### config.mk
export PLATFORM = asap7
export DESIGN_NAME = fft_stage_sequencer
export DESIGN_NICKNAME = d
export VERILOG_FILES = /design/src/rtl/fft_pkg.sv /design/src/rtl/fft_addr_gen.sv /design/src/rtl/fft_stage_sequencer.sv
export SDC_FILE = /design/constraint.sdc
export NUM_CORES = 1
export LEC_CHECK = 0
export ABC_AREA = 1
export ABC_CLOCK_PERIOD_IN_PS = 1200
export BUFFER_PORTS_ARGS = -buffer_cell BUFx2_ASAP7_75t_R
export CAP_MARGIN = 20
export CORE_UTILIZATION = 38
export CORNER = WC
export CTS_BUF_LIST = BUFx4_ASAP7_75t_R
export CTS_CLUSTER_SIZE = 14
export DETAILED_ROUTE_END_ITERATION = 12
export PLACE_DENSITY_LB_ADDON = 0.12
export SLEW_MARGIN = 20
export SYNTH_ARGS = -nofsm -noshare
export SYNTH_HDL_FRONTEND = slang
export SYNTH_SLANG_ARGS = --single-unit
### constraint.sdc
# times in ps, capacitances in fF
create_clock -name clk -period 1200 [get_ports clk]
set_input_delay 120 -clock clk [delete_from_list [all_inputs] [get_ports clk]]
set_output_delay 120 -clock clk [all_outputs]
set_load 3 [all_outputs]
### src/rtl/fft_pkg.sv
// Shared types for the in-place radix-2 DIF FFT control and datapath.
// The optional inverse-transform ports are enabled by the FFT_INVERSE_EN macro.
package fft_pkg;

    localparam int LOG2N_DEFAULT = 4;

    typedef enum logic [1:0] {
        ST_IDLE  = 2'd0,
        ST_RUN   = 2'd1,
        ST_DRAIN = 2'd2,
        ST_DONE  = 2'd3
    } fft_state_t;

    // Packed complex sample: real in the upper half, imaginary in the lower half.
    typedef struct packed {
        logic signed [15:0] re;
        logic signed [15:0] im;
    } cplx_t;

    function automatic cplx_t cplx_make(input logic signed [15:0] re,
                                        input logic signed [15:0] im);
        cplx_t c;
        c.re = re;
        c.im = im;
        return c;
    endfunction

endpackage

### src/rtl/fft_addr_gen.sv
// Combinational butterfly addressing for stage s, butterfly j of an in-place
// radix-2 DIF FFT: a/b operand addresses and the twiddle index k<<s.
module fft_addr_gen
    import fft_pkg::*;
#(
    parameter int LOG2N = LOG2N_DEFAULT
) (
    input  logic [$clog2(LOG2N)-1:0] s,
    input  logic [LOG2N-2:0]         j,
    output logic [LOG2N-1:0]         a,
    output logic [LOG2N-1:0]         b,
    output logic [LOG2N-2:0]         tw
);

    localparam int S_W = $clog2(LOG2N);
    localparam logic [S_W-1:0]   S_LAST = S_W'(LOG2N - 1);
    localparam logic [LOG2N-1:0] ONE    = LOG2N'(1);

    logic [S_W-1:0]   sh;
    logic [LOG2N-1:0] span;
    logic [LOG2N-1:0] mask_lo;
    logic [LOG2N-1:0] j_ext;
    logic [LOG2N-1:0] k;
    logic [LOG2N-1:0] hi;

    // span is a power of two, so j/span and j%span reduce to masking; the
    // group index is then doubled by a left shift to skip over the b half.
    always_comb begin
        sh      = S_LAST - s;
        span    = ONE << sh;
        mask_lo = span - ONE;
        j_ext   = {1'b0, j};
        k       = j_ext & mask_lo;
        hi      = (j_ext & ~mask_lo) << 1;
        a       = hi | k;
        b       = a | span;
        tw      = k[LOG2N-2:0] << s;
    end

endmodule

### src/rtl/fft_stage_sequencer.sv
// Stage/butterfly sequencer for an in-place radix-2 DIF FFT over a dual-port RAM.
// Define FFT_INVERSE_EN to add the inverse/tw_conj ports for an unscaled IFFT.
module fft_stage_sequencer
    import fft_pkg::*;
#(
    parameter int LOG2N = LOG2N_DEFAULT
) (
    input  logic             clk,
    input  logic             rst,
    input  logic             start,
`ifdef FFT_INVERSE_EN
    input  logic             inverse,
    output logic             tw_conj,
`endif
    output logic             busy,
    output logic             done,
    output logic             rd_en,
    output logic [LOG2N-1:0] rd_addr_a,
    output logic [LOG2N-1:0] rd_addr_b,
    output logic [LOG2N-2:0] tw_idx,
    output logic             wr_en,
    output logic [LOG2N-1:0] wr_addr_a,
    output logic [LOG2N-1:0] wr_addr_b
);

    localparam int S_W = $clog2(LOG2N);
    localparam int J_W = LOG2N - 1;
    localparam logic [S_W-1:0] S_LAST = S_W'(LOG2N - 1);
    localparam logic [J_W-1:0] J_LAST = '1;

    fft_state_t       state_q, state_d;
    logic [S_W-1:0]   s_q, s_d;
    logic [J_W-1:0]   j_q, j_d;
    logic             busy_q, busy_d;
    logic             done_q, done_d;
    logic             rd_en_q, rd_en_d;
    logic [LOG2N-1:0] rd_addr_a_q, rd_addr_a_d;
    logic [LOG2N-1:0] rd_addr_b_q, rd_addr_b_d;
    logic [J_W-1:0]   tw_idx_q, tw_idx_d;
    logic             wr_en_q, wr_en_d;
    logic [LOG2N-1:0] wr_addr_a_q, wr_addr_a_d;
    logic [LOG2N-1:0] wr_addr_b_q, wr_addr_b_d;
`ifdef FFT_INVERSE_EN
    logic             conj_q, conj_d;
`endif

    logic [LOG2N-1:0] gen_a;
    logic [LOG2N-1:0] gen_b;
    logic [J_W-1:0]   gen_tw;

    // Addresses are generated from the next (s, j) so the read strobe and its
    // addresses leave the flops together in the cycle the butterfly is issued.
    fft_addr_gen #(
        .LOG2N (LOG2N)
    ) u_addr_gen (
        .s  (s_d),
        .j  (j_d),
        .a  (gen_a),
        .b  (gen_b),
        .tw (gen_tw)
    );

    always_comb begin
        state_d = state_q;
        s_d     = s_q;
        j_d     = j_q;
        rd_en_d = 1'b0;
        done_d  = 1'b0;
`ifdef FFT_INVERSE_EN
        conj_d  = conj_q;
`endif
        case (state_q)
            ST_IDLE: begin
                if (start) begin
                    state_d = ST_RUN;
                    s_d     = '0;
                    j_d     = '0;
                    rd_en_d = 1'b1;
`ifdef FFT_INVERSE_EN
                    conj_d  = inverse;
`endif
                end
            end
            ST_RUN: begin
                if (j_q == J_LAST) begin
                    state_d = ST_DRAIN;
                end else begin
                    j_d     = j_q + 1'b1;
                    rd_en_d = 1'b1;
                end
            end
            // No read here: the stage's last write lands before the next
            // stage reads any of the locations it just produced.
            ST_DRAIN: begin
                j_d = '0;
                if (s_q != S_LAST) begin
                    state_d = ST_RUN;
                    s_d     = s_q + 1'b1;
                    rd_en_d = 1'b1;
                end else begin
                    state_d = ST_DONE;
                    s_d     = '0;
                    done_d  = 1'b1;
`ifdef FFT_INVERSE_EN
                    conj_d  = 1'b0;
`endif
                end
            end
            ST_DONE: begin
                state_d = ST_IDLE;
            end
            default: begin
                state_d = ST_IDLE;
                s_d     = '0;
                j_d     = '0;
            end
        endcase
    end

    always_comb begin
        busy_d      = (state_d == ST_RUN) || (state_d == ST_DRAIN);
        rd_addr_a_d = rd_en_d ? gen_a  : '0;
        rd_addr_b_d = rd_en_d ? gen_b  : '0;
        tw_idx_d    = rd_en_d ? gen_tw : '0;
        wr_en_d     = rd_en_q;
        wr_addr_a_d = rd_addr_a_q;
        wr_addr_b_d = rd_addr_b_q;
    end

    always_ff @(posedge clk or posedge rst) begin
        if (rst) begin
            state_q     <= ST_IDLE;
            s_q         <= '0;
            j_q         <= '0;
            busy_q      <= 1'b0;
            done_q      <= 1'b0;
            rd_en_q     <= 1'b0;
            rd_addr_a_q <= '0;
            rd_addr_b_q <= '0;
            tw_idx_q    <= '0;
            wr_en_q     <= 1'b0;
            wr_addr_a_q <= '0;
            wr_addr_b_q <= '0;
`ifdef FFT_INVERSE_EN
            conj_q      <= 1'b0;
`endif
        end else begin
            state_q     <= state_d;
            s_q         <= s_d;
            j_q         <= j_d;
            busy_q      <= busy_d;
            done_q      <= done_d;
            rd_en_q     <= rd_en_d;
            rd_addr_a_q <= rd_addr_a_d;
            rd_addr_b_q <= rd_addr_b_d;
            tw_idx_q    <= tw_idx_d;
            wr_en_q     <= wr_en_d;
            wr_addr_a_q <= wr_addr_a_d;
            wr_addr_b_q <= wr_addr_b_d;
`ifdef FFT_INVERSE_EN
            conj_q      <= conj_d;
`endif
        end
    end

    assign busy      = busy_q;
    assign done      = done_q;
    assign rd_en     = rd_en_q;
    assign rd_addr_a = rd_addr_a_q;
    assign rd_addr_b = rd_addr_b_q;
    assign tw_idx    = tw_idx_q;
    assign wr_en     = wr_en_q;
    assign wr_addr_a = wr_addr_a_q;
    assign wr_addr_b = wr_addr_b_q;
`ifdef FFT_INVERSE_EN
    assign tw_conj   = conj_q;
`endif

endmodule

==> results.txt, run 1 <==
- The flow ran to the end, and the final reports show no timing, DRC or antenna violations.
- The clock arrives with about 4.3 ps of skew.
- RSZ-0062 raised after global routing: false
* CTS HTree Levels: 2
* Detailed Place HPWL: about 240 um
* Sum of M4 wire segment lengths after detailed routing: about 22 um
* TritonCTS clock tree: done
- For this run the aggregate overflow at the end of global routing stands at 0.
* Largest stage delay on the critical path: 127 ps
- Synthesized netlist cell count: between 100 and 150
- Synth warn: 1
* Share of the clock period used by the worst path: 0.359
- For this run, the register share of the synthesized area comes to 0.562.
- Largest area contributor in the synthesized netlist: DFFASRHQNx1
* Class of the most critical setup path: reg2reg
* Boundary pin count: 26
- Drt first pass iters: 3
* Vias in the first global route: around 1,100
- From synthesis to final layout, the design area changed by 25.7%.
* Net count reported at finish: just under 200
* Number of placed instances, taps included: approximately 240
* Final weighted congestion in routability-driven placement: 0.488
* Cell-by-cell trace of the critical path: INVx4, NAND2x2, INVx1, NOR2x2, NAND2x1, AOI21x1, NOR2x1, AOI21x1
- Number of max-capacitance violations reported: 0
- After detailed placement, the total cell area comes to between 20 and 25 sq um.
- VDD sags by at most 0.858 mV.
- After routing, the total negative slack on setup checks comes to 0 ps.
* Kind of cell with the highest combined delay on the critical path: simple AND/OR/NAND/NOR gates
* Residual DRC count: 0
* Std-Cell Rows: 26
* Starting Density: 0.398
- Area of all placed cells without fillers: ~25 sq um
- After detailed routing, the average wire length per cell comes to 1.22 um.
* Floorplan die area: approximately 86 sq um
- WL final: 300 um
* Die height: around 9.3 um
- Arrival time of data at the critical path endpoint: between 400 and 500 ps
- Fraction of final layout cells sized beyond drive strength 1: 0.242
- DRT M2 WL: between 100 and 150 um
- In this run the worst hold path is classified as reg2reg.
* Max FO, Critical Path: 6
- Static leakage: 0.210 uW
- Minimum clock period: 431 ps
- The share of synthesized area in the top cell type comes to 0.562.
- Number of vias per cell after detailed routing: 4.78
- Clock buffers created by TritonCTS: 5
- Post-synth top cells: INVx1, DFFASRHQNx1, NAND2x1, NOR2x1
- Detailed routing placed a total of between 100 and 150 um of wire on M3.
- Yosys instantiated no cell more often than INVx1.
- Clock-pin slew was measured on the worst setup and hold paths at ~29 ps.
- The core region is ~51 sq um.
* CTS Buffer Depth: 2
* Latest clock arrival within the worst-skew pair: around 76 ps
* Count of distinct cell types in the synthesized netlist: 21
- Entering global routing, the biggest net connects 31 pins.
- Critical path's most frequent cell: AOI21x1
- In this run the clock root is driven by a BUFx4.
- Once detail routing completed, the nets flagged for antenna violations numbered 0.
- The first global-routing pass estimated 511 um of wire.
- Dominant cells by area after synthesis: DFFASRHQNx1, INVx1, AOI21x1
- Cts-stage hold buffer count: 0
* Slew Limit Headroom: 0.395
* Horizontal die dimension: slightly above 9 um
* Post-Synthesis Mean Instance Area: roughly 0.15 sq um
- Category of the worst setup path capture point: flop
- The count of final max-slew check failures is 0.
* Non-Filler Instances: approximately 250
- Setup violations remaining at the end of the flow were counted as 0.
* Cell Pwr Density: 4560 nW/um^2
- Via count: about 1,200
- Counting flops with an async set or reset pin after synthesis yields a share of 1.00.
- Together, buffers and inverters on the worst path number 2.
- Slew at the pin closest to its max-slew limit: between 150 and 200 ps
* Cts repair resizes: 0
- Seq cells post-synth: 30
- GR Util All Layers: 0.0470
- STA puts the critical path data required time at between 1000 and 1500 ps.
* Slowest cell on crit path: DFFASRHQNx1
- The mapped netlist covers 20.2 sq um.
* Sink count of the clock tree: 30
- Input/output buffers: 25
- Diodes inserted: 0
- The number of hold violations in the final report was 0.
- Launching element type of the critical path: flop
- Post-CTS setup buffers: 0
- Static timing analysis puts the maximum clock frequency at about 2300 MHz.
* Most common flop cell mapped by yosys: DFFASRHQNx1
- The first routing iteration left 10 violations.
-- cell families after synthesis --
group,synth area share
xor gates and xnor gates,0.00793
buffers and inverters,0.0944
AOI/OAI and AO/OA,0.125
and+or+nand+nor,0.208
DFF,0.562
other,0.00216
-- flip-flops by register name, indices dropped and copies added (netlist names) --
signal / count
busy: 1
done: 1
j_q: 3
rd_addr_a: 4
rd_addr_b: 4
rd_en: 1
s_q: 2
state_q: 2
tw_idx: 3
wr_addr_a: 4
wr_addr_b: 4
wr_en: 1
-- final cells by class --
class	instances	area (sq um)
tie	30	1.31
inverter	38	1.78
timing repair buffer	25	1.82
tap	52	1.52
sequential	30	11.4
clock buffer	6	0.612
clock inverter	2	0.117
multi-input combinational	63	6.90
fill	276	25.4
-- layout by cell type (no fill, tap or decap) --
cell type / instances
NAND2x1: 13
OA21x2: 1
DFFASRHQNx1: 30
NOR3x1: 2
AO21x1: 1
OR3x1: 2
NAND2x2: 3
NOR2x2: 3
INVx3: 1
AND2x2: 1
OAI21x1: 10
INVx1: 33
INVx2: 5
TIEHIx1: 30
BUFx4: 6
XOR2x2: 1
AOI21x1: 10
NAND3x1: 3
AND3x1: 1
INVx4: 1
NOR2x1: 12
BUFx2: 25
-- power by group --
group / switching (uW) / internal, uW / total [uW]
clock: 7.65 / 7.35 / 15.0
sequential: 5.81 / 35.5 / 41.4
combinational: 38.7 / 20.7 / 59.5
total: 52.1 / 63.6 / 116
-- per-stage QoR --
stage	hold slack [ps]	util	total power [uW]	setup WS [ps]
after global placement	70.7	0.486	102	776
after detailed placement	71.8	0.486	102	769
final	68.7	0.501	116	769
after CTS	69.3	0.501	117	767
after floorplan	86.6	-	90.5	787
after global routing	71.9	0.501	121	746
-- routing by layer --
layer / global-route usage / share of wire / up-vias
M7: 0 / 0 / -
M6: 0 / 0 / 0
M5: 0.0240 / 0.047 / 0
M4: 0.0248 / 0.073 / 15
M3: 0.0879 / 0.49 / 41
M2: 0.0957 / 0.38 / 642
M1: - / - / 478
-- path summary, 6_finish.rpt --
path / start / to / slack, ps / cells after the start
worst min register to register: rd_addr_a[2] / wr_addr_a[2] / 69 / 1
worst max register to register: state_q[0] / rd_addr_b[1] / 769 / 8
worst max-delay path: state_q[0] / rd_addr_b[1] / 769 / 8
max in group asynchronous: rst / busy / 1068 / 2
min in group asynchronous: rst / wr_en / 88 / 2
worst min-delay path: rd_addr_a[2] / wr_addr_a[2] / 69 / 1
Note: power is estimated with default switching activity, not from simulation.
==> run 2: changes to the inputs <==
Settings changed: ABC_CLOCK_PERIOD_IN_PS 1200 to 350.
Clock period 1200 ps to 350 ps, I/O delays scaled along.
==> results.txt, run 2 (same netlist as run 1, synthesis figures left out) <==
- Class of the tightest hold or removal check: in2async
- The flow ran to the end, but the final reports show violations.
* Largest clock skew in the final design: 3.54 ps (-0.807 ps)
- The maximum achievable frequency was 2770 MHz (+19%).
- Share of total power in the clock network: 0.109 (-0.021)
- Required time at the endpoint of the critical path: 419 ps (-828 ps)
- Clock transition at the registers of the reported paths: 29 ps (about the same)
* Post-DP Area: 26.4 sq um (+7.0%)
- The number of vias in the routed layout came to 1,292 (+9.9%).
- The worst slew slack as a fraction of its limit was 0.400 (+0.00466).
- Power after layout: 435 uW (+280%)
- The total detailed-routing wirelength came to 320 um (+6.7%).
- The tree is rooted in a BUFx4.
- Final Max Tran Viols: 0 (unchanged)
- DR iter-0 viols: 3 (-7)
- Most frequent cells in the layout: BUFx2, INVx1, DFFASRHQNx1, TIEHIx1, NAND2x1
- Final routed wire length divided by cell count: 1.18 um (-3.5%)
- Cts-stage hold buffer count: 0 (unchanged)
* Critical path's most frequent cell: NOR2x1
* Std-Cell Core Area: 50.8 sq um (unchanged)
* Residual DRC count: 0 (unchanged)
- Reg power frac: 0.314 (-0.043)
- The final core utilization is 0.549 (+0.0482).
- Max FO, Critical Path: 4 (-2)
- Boundary pin count: 26 (unchanged)
* Kind of cell with the highest combined delay on the critical path: simple AND/OR/NAND/NOR gates
- The proportion of layout cells with a drive suffix above 1 is 0.359 (+0.117).
* Count of cell instances traversed by the critical path: 7 (-1)
* Pin count of the biggest net entering global routing: 31 (unchanged)
- Count of filler cells inserted in the layout: 265 (-4.0%)
- The reported max-cap violation count was 0 (unchanged).
- R2R depth: 7 (-1)
- The leakage power was 0.260 uW (+24%).
* Slew at the pin closest to its max-slew limit: 192 ps (-1.49 ps)
* Launching element type of the critical path: flop
* Failing checks: setup timing
- The placed wire-length estimate came to 266 um (+10%).
* Class of the most critical setup path: reg2reg
* Wire length of the first global-routing pass: 551 um (+7.8%)
* Clock buffers created by TritonCTS: 5 (unchanged)
* Input/output buffers: 25 (unchanged)
* Die height: 9.29 um (unchanged)
* Slowest cell on crit path: DFFASRHQNx1
* Minimum clock period: 361 ps (-69.7 ps)
* Cell Pwr Density: 15,600 nW/um^2 (+240%)
- The via count of the first global-routing pass was 1,285 (+14%).
- Crit path setup slack, layout: -11.1 ps (-780 ps)
* Worst supply voltage drop on vdd: 2.85 mV (+230%)
- Post-route worst hold slack: 3.29 ps (-65.4 ps)
- The worst-case clock buffer depth was 2 (unchanged).
- TritonCTS clock tree: done
- Starting Density: 0.398 (unchanged)
- Compared with the post-synthesis result, the final layout area differs by 37.9%.
- Diodes inserted: 0 (unchanged)
* Most frequent standard cell in the layout excluding fill and tap cells: BUFx2
- R2R setup slack: -11 ps (-780 ps)
- Std-Cell Rows: 26 (unchanged)
- Internal power component: 243 uW (+280%)
- Net switching power of the design: 192 uW (+270%)
- Number of vias per cell after detailed routing: 4.75 (-0.64%)
- The final critical-path share of the clock period is 1.03 (+0.673).
* Latest clock arrival within the worst-skew pair: 76 ps (about the same)
* Switching power as a share of total power: 0.441 (-0.00895)
- The worst setup path is captured at a flop.
- The worst endpoint data arrival time came to 430 ps (-48 ps).
* Drt first pass iters: 2 (-1)
- The number of buffers and inverters on the critical path was 1 (-1).
- Sum of overflow across all layers after global routing: 0 (unchanged)
* Number of hold-slack violations in the final timing report: 0 (unchanged)
- Floorplan die area: 86.4 sq um (unchanged)
- Area of all placed cells without fillers: 27.9 sq um (+9.6%)
* Combinational cell fraction of total power: 0.577 (+0.064)
- Walking the worst path, the cells encountered are INVx4, AOI21x1, NOR2x2, AOI21x1, NOR2x1, NOR2x1, NOR2x1.
- The biggest cell delay along the critical path was 105 ps (-22 ps).
- CTS HTree Levels: 2 (unchanged)
- Horizontal die dimension: 9.29 um (unchanged)
- Setup repair after global routing could not meet its margin everywhere.
- The total global-route track usage is 0.0504 (+0.00332).
* Remaining antenna violation count after routing: 0 (unchanged)
- Final weighted congestion in routability-driven placement: 0.482 (-1.1%)
* Final setup violation count: 10 (+10)
- The clock sink count was 30 (unchanged).
* Net count reported at finish: 223 (+14%)
- The total negative setup slack was -60.0 ps (-60.0 ps).
## run 2: stage by stage
step | setup WS (ps) | std cells
after CTS | -14.0 | 270
after global placement | -9.40 | 259
after global routing | -23.9 | 272
after floorplan | -43.5 | 162
after detailed placement | -14.8 | 259
final | -11.1 | 272
## run 2: layout make-up
type                            instances  area, sq um  share of cell area
Clock buffer                            5        0.510              0.0183
Clock inverter                          2        0.117             0.00418
Inverter                               38         1.84              0.0659
Multi-Input combinational cell         63         7.20               0.258
Sequential cell                        30         11.4               0.408
Tap cell                               52         1.52              0.0544
Tie cell                               30         1.31              0.0471
Timing Repair Buffer                   52         4.01               0.144
## run 2: what timing repair did
| action | 4_1_cts | 5_1_grt |
|---|---|---|
| setup buffers | 4 | 2 |
| setup endpoints to repair | 9 | 11 |
| gates resized for setup | 4 | 5 |
| cloned | 0 | 0 |
| pin swaps | 4 | 8 |
## run 2: final timing paths
kind	from	to
min in group clk	start	s_q[1]
worst min-delay path	rst	wr_en
max in group asynchronous	rst	state_q[0]
worst max register to register	state_q[0]	rd_addr_a[1]
worst min register to register	rd_addr_a[2]	wr_addr_a[2]
worst max-delay path	state_q[0]	rd_addr_a[1]
## run 2: power groups by stage
| stage | Combinational [uW] | Sequential [uW] | Clock [uW] |
|---|---|---|---|
| 2_1_floorplan | 173 | 139 | 0 |
| 3_3_place_gp | 241 | 138 | 0 |
| 3_5_place_dp | 243 | 139 | 0 |
| 4_1_cts | 249 | 137 | 47.7 |
| 5_1_grt | 265 | 139 | 49.8 |
| 6_report | 251 | 137 | 47.2 |
## run 2: layer usage
metal	vias up	track usage	wire length (um)
M7	-	0	0
M6	0	0	0
M5	0	0.0215	14
M4	16	0.0216	22
M3	43	0.104	165
M2	703	0.0991	117
M1	530	-	-
==> run 3: changes to the inputs <==
Settings changed: ABC_CLOCK_PERIOD_IN_PS 350 to 330, RECOVER_POWER from default to 25.
Clock period 350 ps to 330 ps, I/O delays scaled along.
==> results.txt, run 3 (same netlist as run 1, synthesis figures left out) <==
- Static leakage: 0.267 uW (+2.6%)
- The final setup skew came to 5.34 ps (+1.81 ps).
* Number of max-capacitance violations reported: 0 (unchanged)
- The M3 routed wirelength was 167 um (+1.2%).
- The proportion of layout cells with a drive suffix above 1 is 0.371 (+0.0121).
* Category of the worst setup path capture point: flop
* Input/output buffers: 25 (unchanged)
- Boundary pin count: 26 (unchanged)
* WL final: 323 um (+0.94%)
- The sum of M4 wire segment lengths after detailed routing came to 26 um (+18%).
- Leaving out fill and tap cells, the most frequent cell in the layout is BUFx2.
* Std-Cell Core Area: 50.8 sq um (unchanged)
- The final reports fail on slew limit, setup timing.
* CTS HTree Levels: 2 (unchanged)
- The clock sink count came to 30 (unchanged).
- Setup repair after global routing could not meet its margin everywhere.
- Topmost layer with routed signal wires: M5
- Launching element type of the critical path: flop
- Via count: 1,316 (+1.9%)
* DR iter-0 viols: 9 (+6)
- The shortest period the worst path allows came to 366 ps (+4.79 ps).
- Sum of overflow across all layers after global routing: 0 (unchanged)
- The final critical-path share of the clock period came to 1.11 (+0.0770).
* Clock transition at the registers of the reported paths: 30 ps (about the same)
* Buffer cell driving the clock tree root: BUFx4
* Final weighted congestion in routability-driven placement: 0.483 (+0.23%)
- The wire length of the first global-routing pass was 584 um (+6.0%).
- P&R area growth vs syn: 40.4%
- TritonCTS clock tree: done
- Vias in the first global route: 1,359 (+5.8%)
* Fmax achieved: 2730 MHz (-1.3%)
- The count of final max-slew check failures came to 31 (+31).
- The total power draw is 480 uW (+10%).
- The wire length on M2 is 115 um (-1.7%).
* Class of the tightest hold or removal check: in2reg
- Diodes inserted: 0 (unchanged)
- Post-DP Area: 26.6 sq um (+0.72%)
- The number of core rows was 26 (unchanged).
* Sequential cell area in the final layout: 11.4 sq um (unchanged)
* Final routed wire length divided by cell count: 1.15 um (-2.3%)
* Class of the most critical setup path: reg2reg
- Number of vias per cell after detailed routing: 4.68 (-1.4%)
* Horizontal die dimension: 9.29 um (unchanged)
* Remaining antenna violation count after routing: 0 (unchanged)
- Pin count of the biggest net entering global routing: 31 (unchanged)
- Area of combinational cells with multiple inputs: 7.09 sq um (-1.6%)
* Floorplan die area: 86.4 sq um (unchanged)
- The worst-case clock buffer depth came to 2 (unchanged).
- GR Util All Layers: 0.0533 (+0.00298)
- Drt first pass iters: 3 (+1)
- Final setup violation count: 14 (+4)
- The library cells used most frequently in the layout, excluding fill and tap cells, are BUFx2, INVx1, DFFASRHQNx1, TIEHIx1.
* Starting Density: 0.398 (unchanged)
- Clock buffers created by TritonCTS: 5 (unchanged)
- Outcome: finished, violations left
- The number of hold violations in the final report came to 0 (unchanged).
- The data required time at the worst endpoint was 376 ps (-43 ps).
* Die height: 9.29 um (unchanged)
* Area of all placed cells without fillers: 28.4 sq um (+1.8%)
* Detailed Place HPWL: 265 um (about the same)
- Utilization after layout: 0.559 (+0.0100)
- The number of fillers in the final layout came to 296 (+12%).
* Max FO, Critical Path: 4 (unchanged)
- Residual DRC count: 0 (unchanged)
- Worst supply voltage drop on vdd: 4.19 mV (+47%)
- Cell Pwr Density: 16,900 nW/um^2 (+8.5%)
- Arrival time of data at the critical path endpoint: 412 ps (-18 ps)
- Post-route worst hold slack: 21.0 ps (+17.7 ps)
- The latest clock arrival within the worst-skew pair is 77 ps (about the same).
- The setup slack after layout was -35.9 ps (-24.8 ps).
* Slew at the pin closest to its max-slew limit: 380 ps (+188 ps)
- Slew Limit Headroom: -0.189 (-0.589)
- The number of nets in the final layout came to 231 (+3.6%).
## run 3: cell types whose count changed in the layout (fill, tap and decap cells not counted), sizes merged
cell,previous run,this run
BUF,57,66
## run 3: repair_timing
item | CTS | global route
setup endpoints to repair | 13 | 16
hold buffers | 0 | 0
pin swaps | 8 | 4
gates resized for setup | 6 | 2
setup buffers | 10 | 1
## run 3: through the flow
step	std cells	TNS, ps	setup slack, ps
after detailed placement	262	-336	-37.5
after global placement	262	-308	-35.2
after floorplan	162	-495	-63.5
final	281	-367	-35.9
after CTS	280	-394	-37.9
after global routing	281	-596	-54.4
## run 3: worst paths after layout
| check | cells past startpoint | slack [ps] | from | end |
|---|---|---|---|---|
| max | 7 | -36 | state_q[0] | rd_addr_b[1] |
| min | 4 | 21 | start | s_q[1] |
| max reg2reg | 7 | -36 | state_q[0] | rd_addr_b[1] |
| min reg2reg | 1 | 68 | rd_addr_b[0] | wr_addr_b[0] |
| max in group asynchronous | 2 | 206 | rst | wr_addr_b[3] |
| min in group asynchronous | 2 | 58 | rst | wr_en |
## run 3: final cells by class
cell class,count,area share
Clock buffer,6,0.0216
Clock inverter,2,0.00411
Inverter,38,0.0637
Multi-Input combinational cell,63,0.250
Sequential cell,30,0.401
Tap cell,52,0.0534
Tie cell,30,0.0462
Timing Repair Buffer,60,0.161
## run 3: worst max-delay path, cell delays in order, from the launching register on
cell and delay, ps:
DFFASRHQNx1 112, INVx4 30, AOI21x1 36, OAI21x1 45, OAI21x1 38, NOR2x1 23
NOR2x1 27, AOI21x1 21
## run 3: power by group
group	leakage [uW]	switching, uW	internal [uW]
logic	0.188	163	117
registers	0.0674	15.9	129
clock network	0.0113	28.2	26.7
total	0.267	207	273
## run 3: routing by layer
layer	global-route usage	up-vias
M7	0	-
M1	-	547
M6	0	0
M2	0.103	707
M4	0.0244	15
M5	0.0230	0
M3	0.110	47
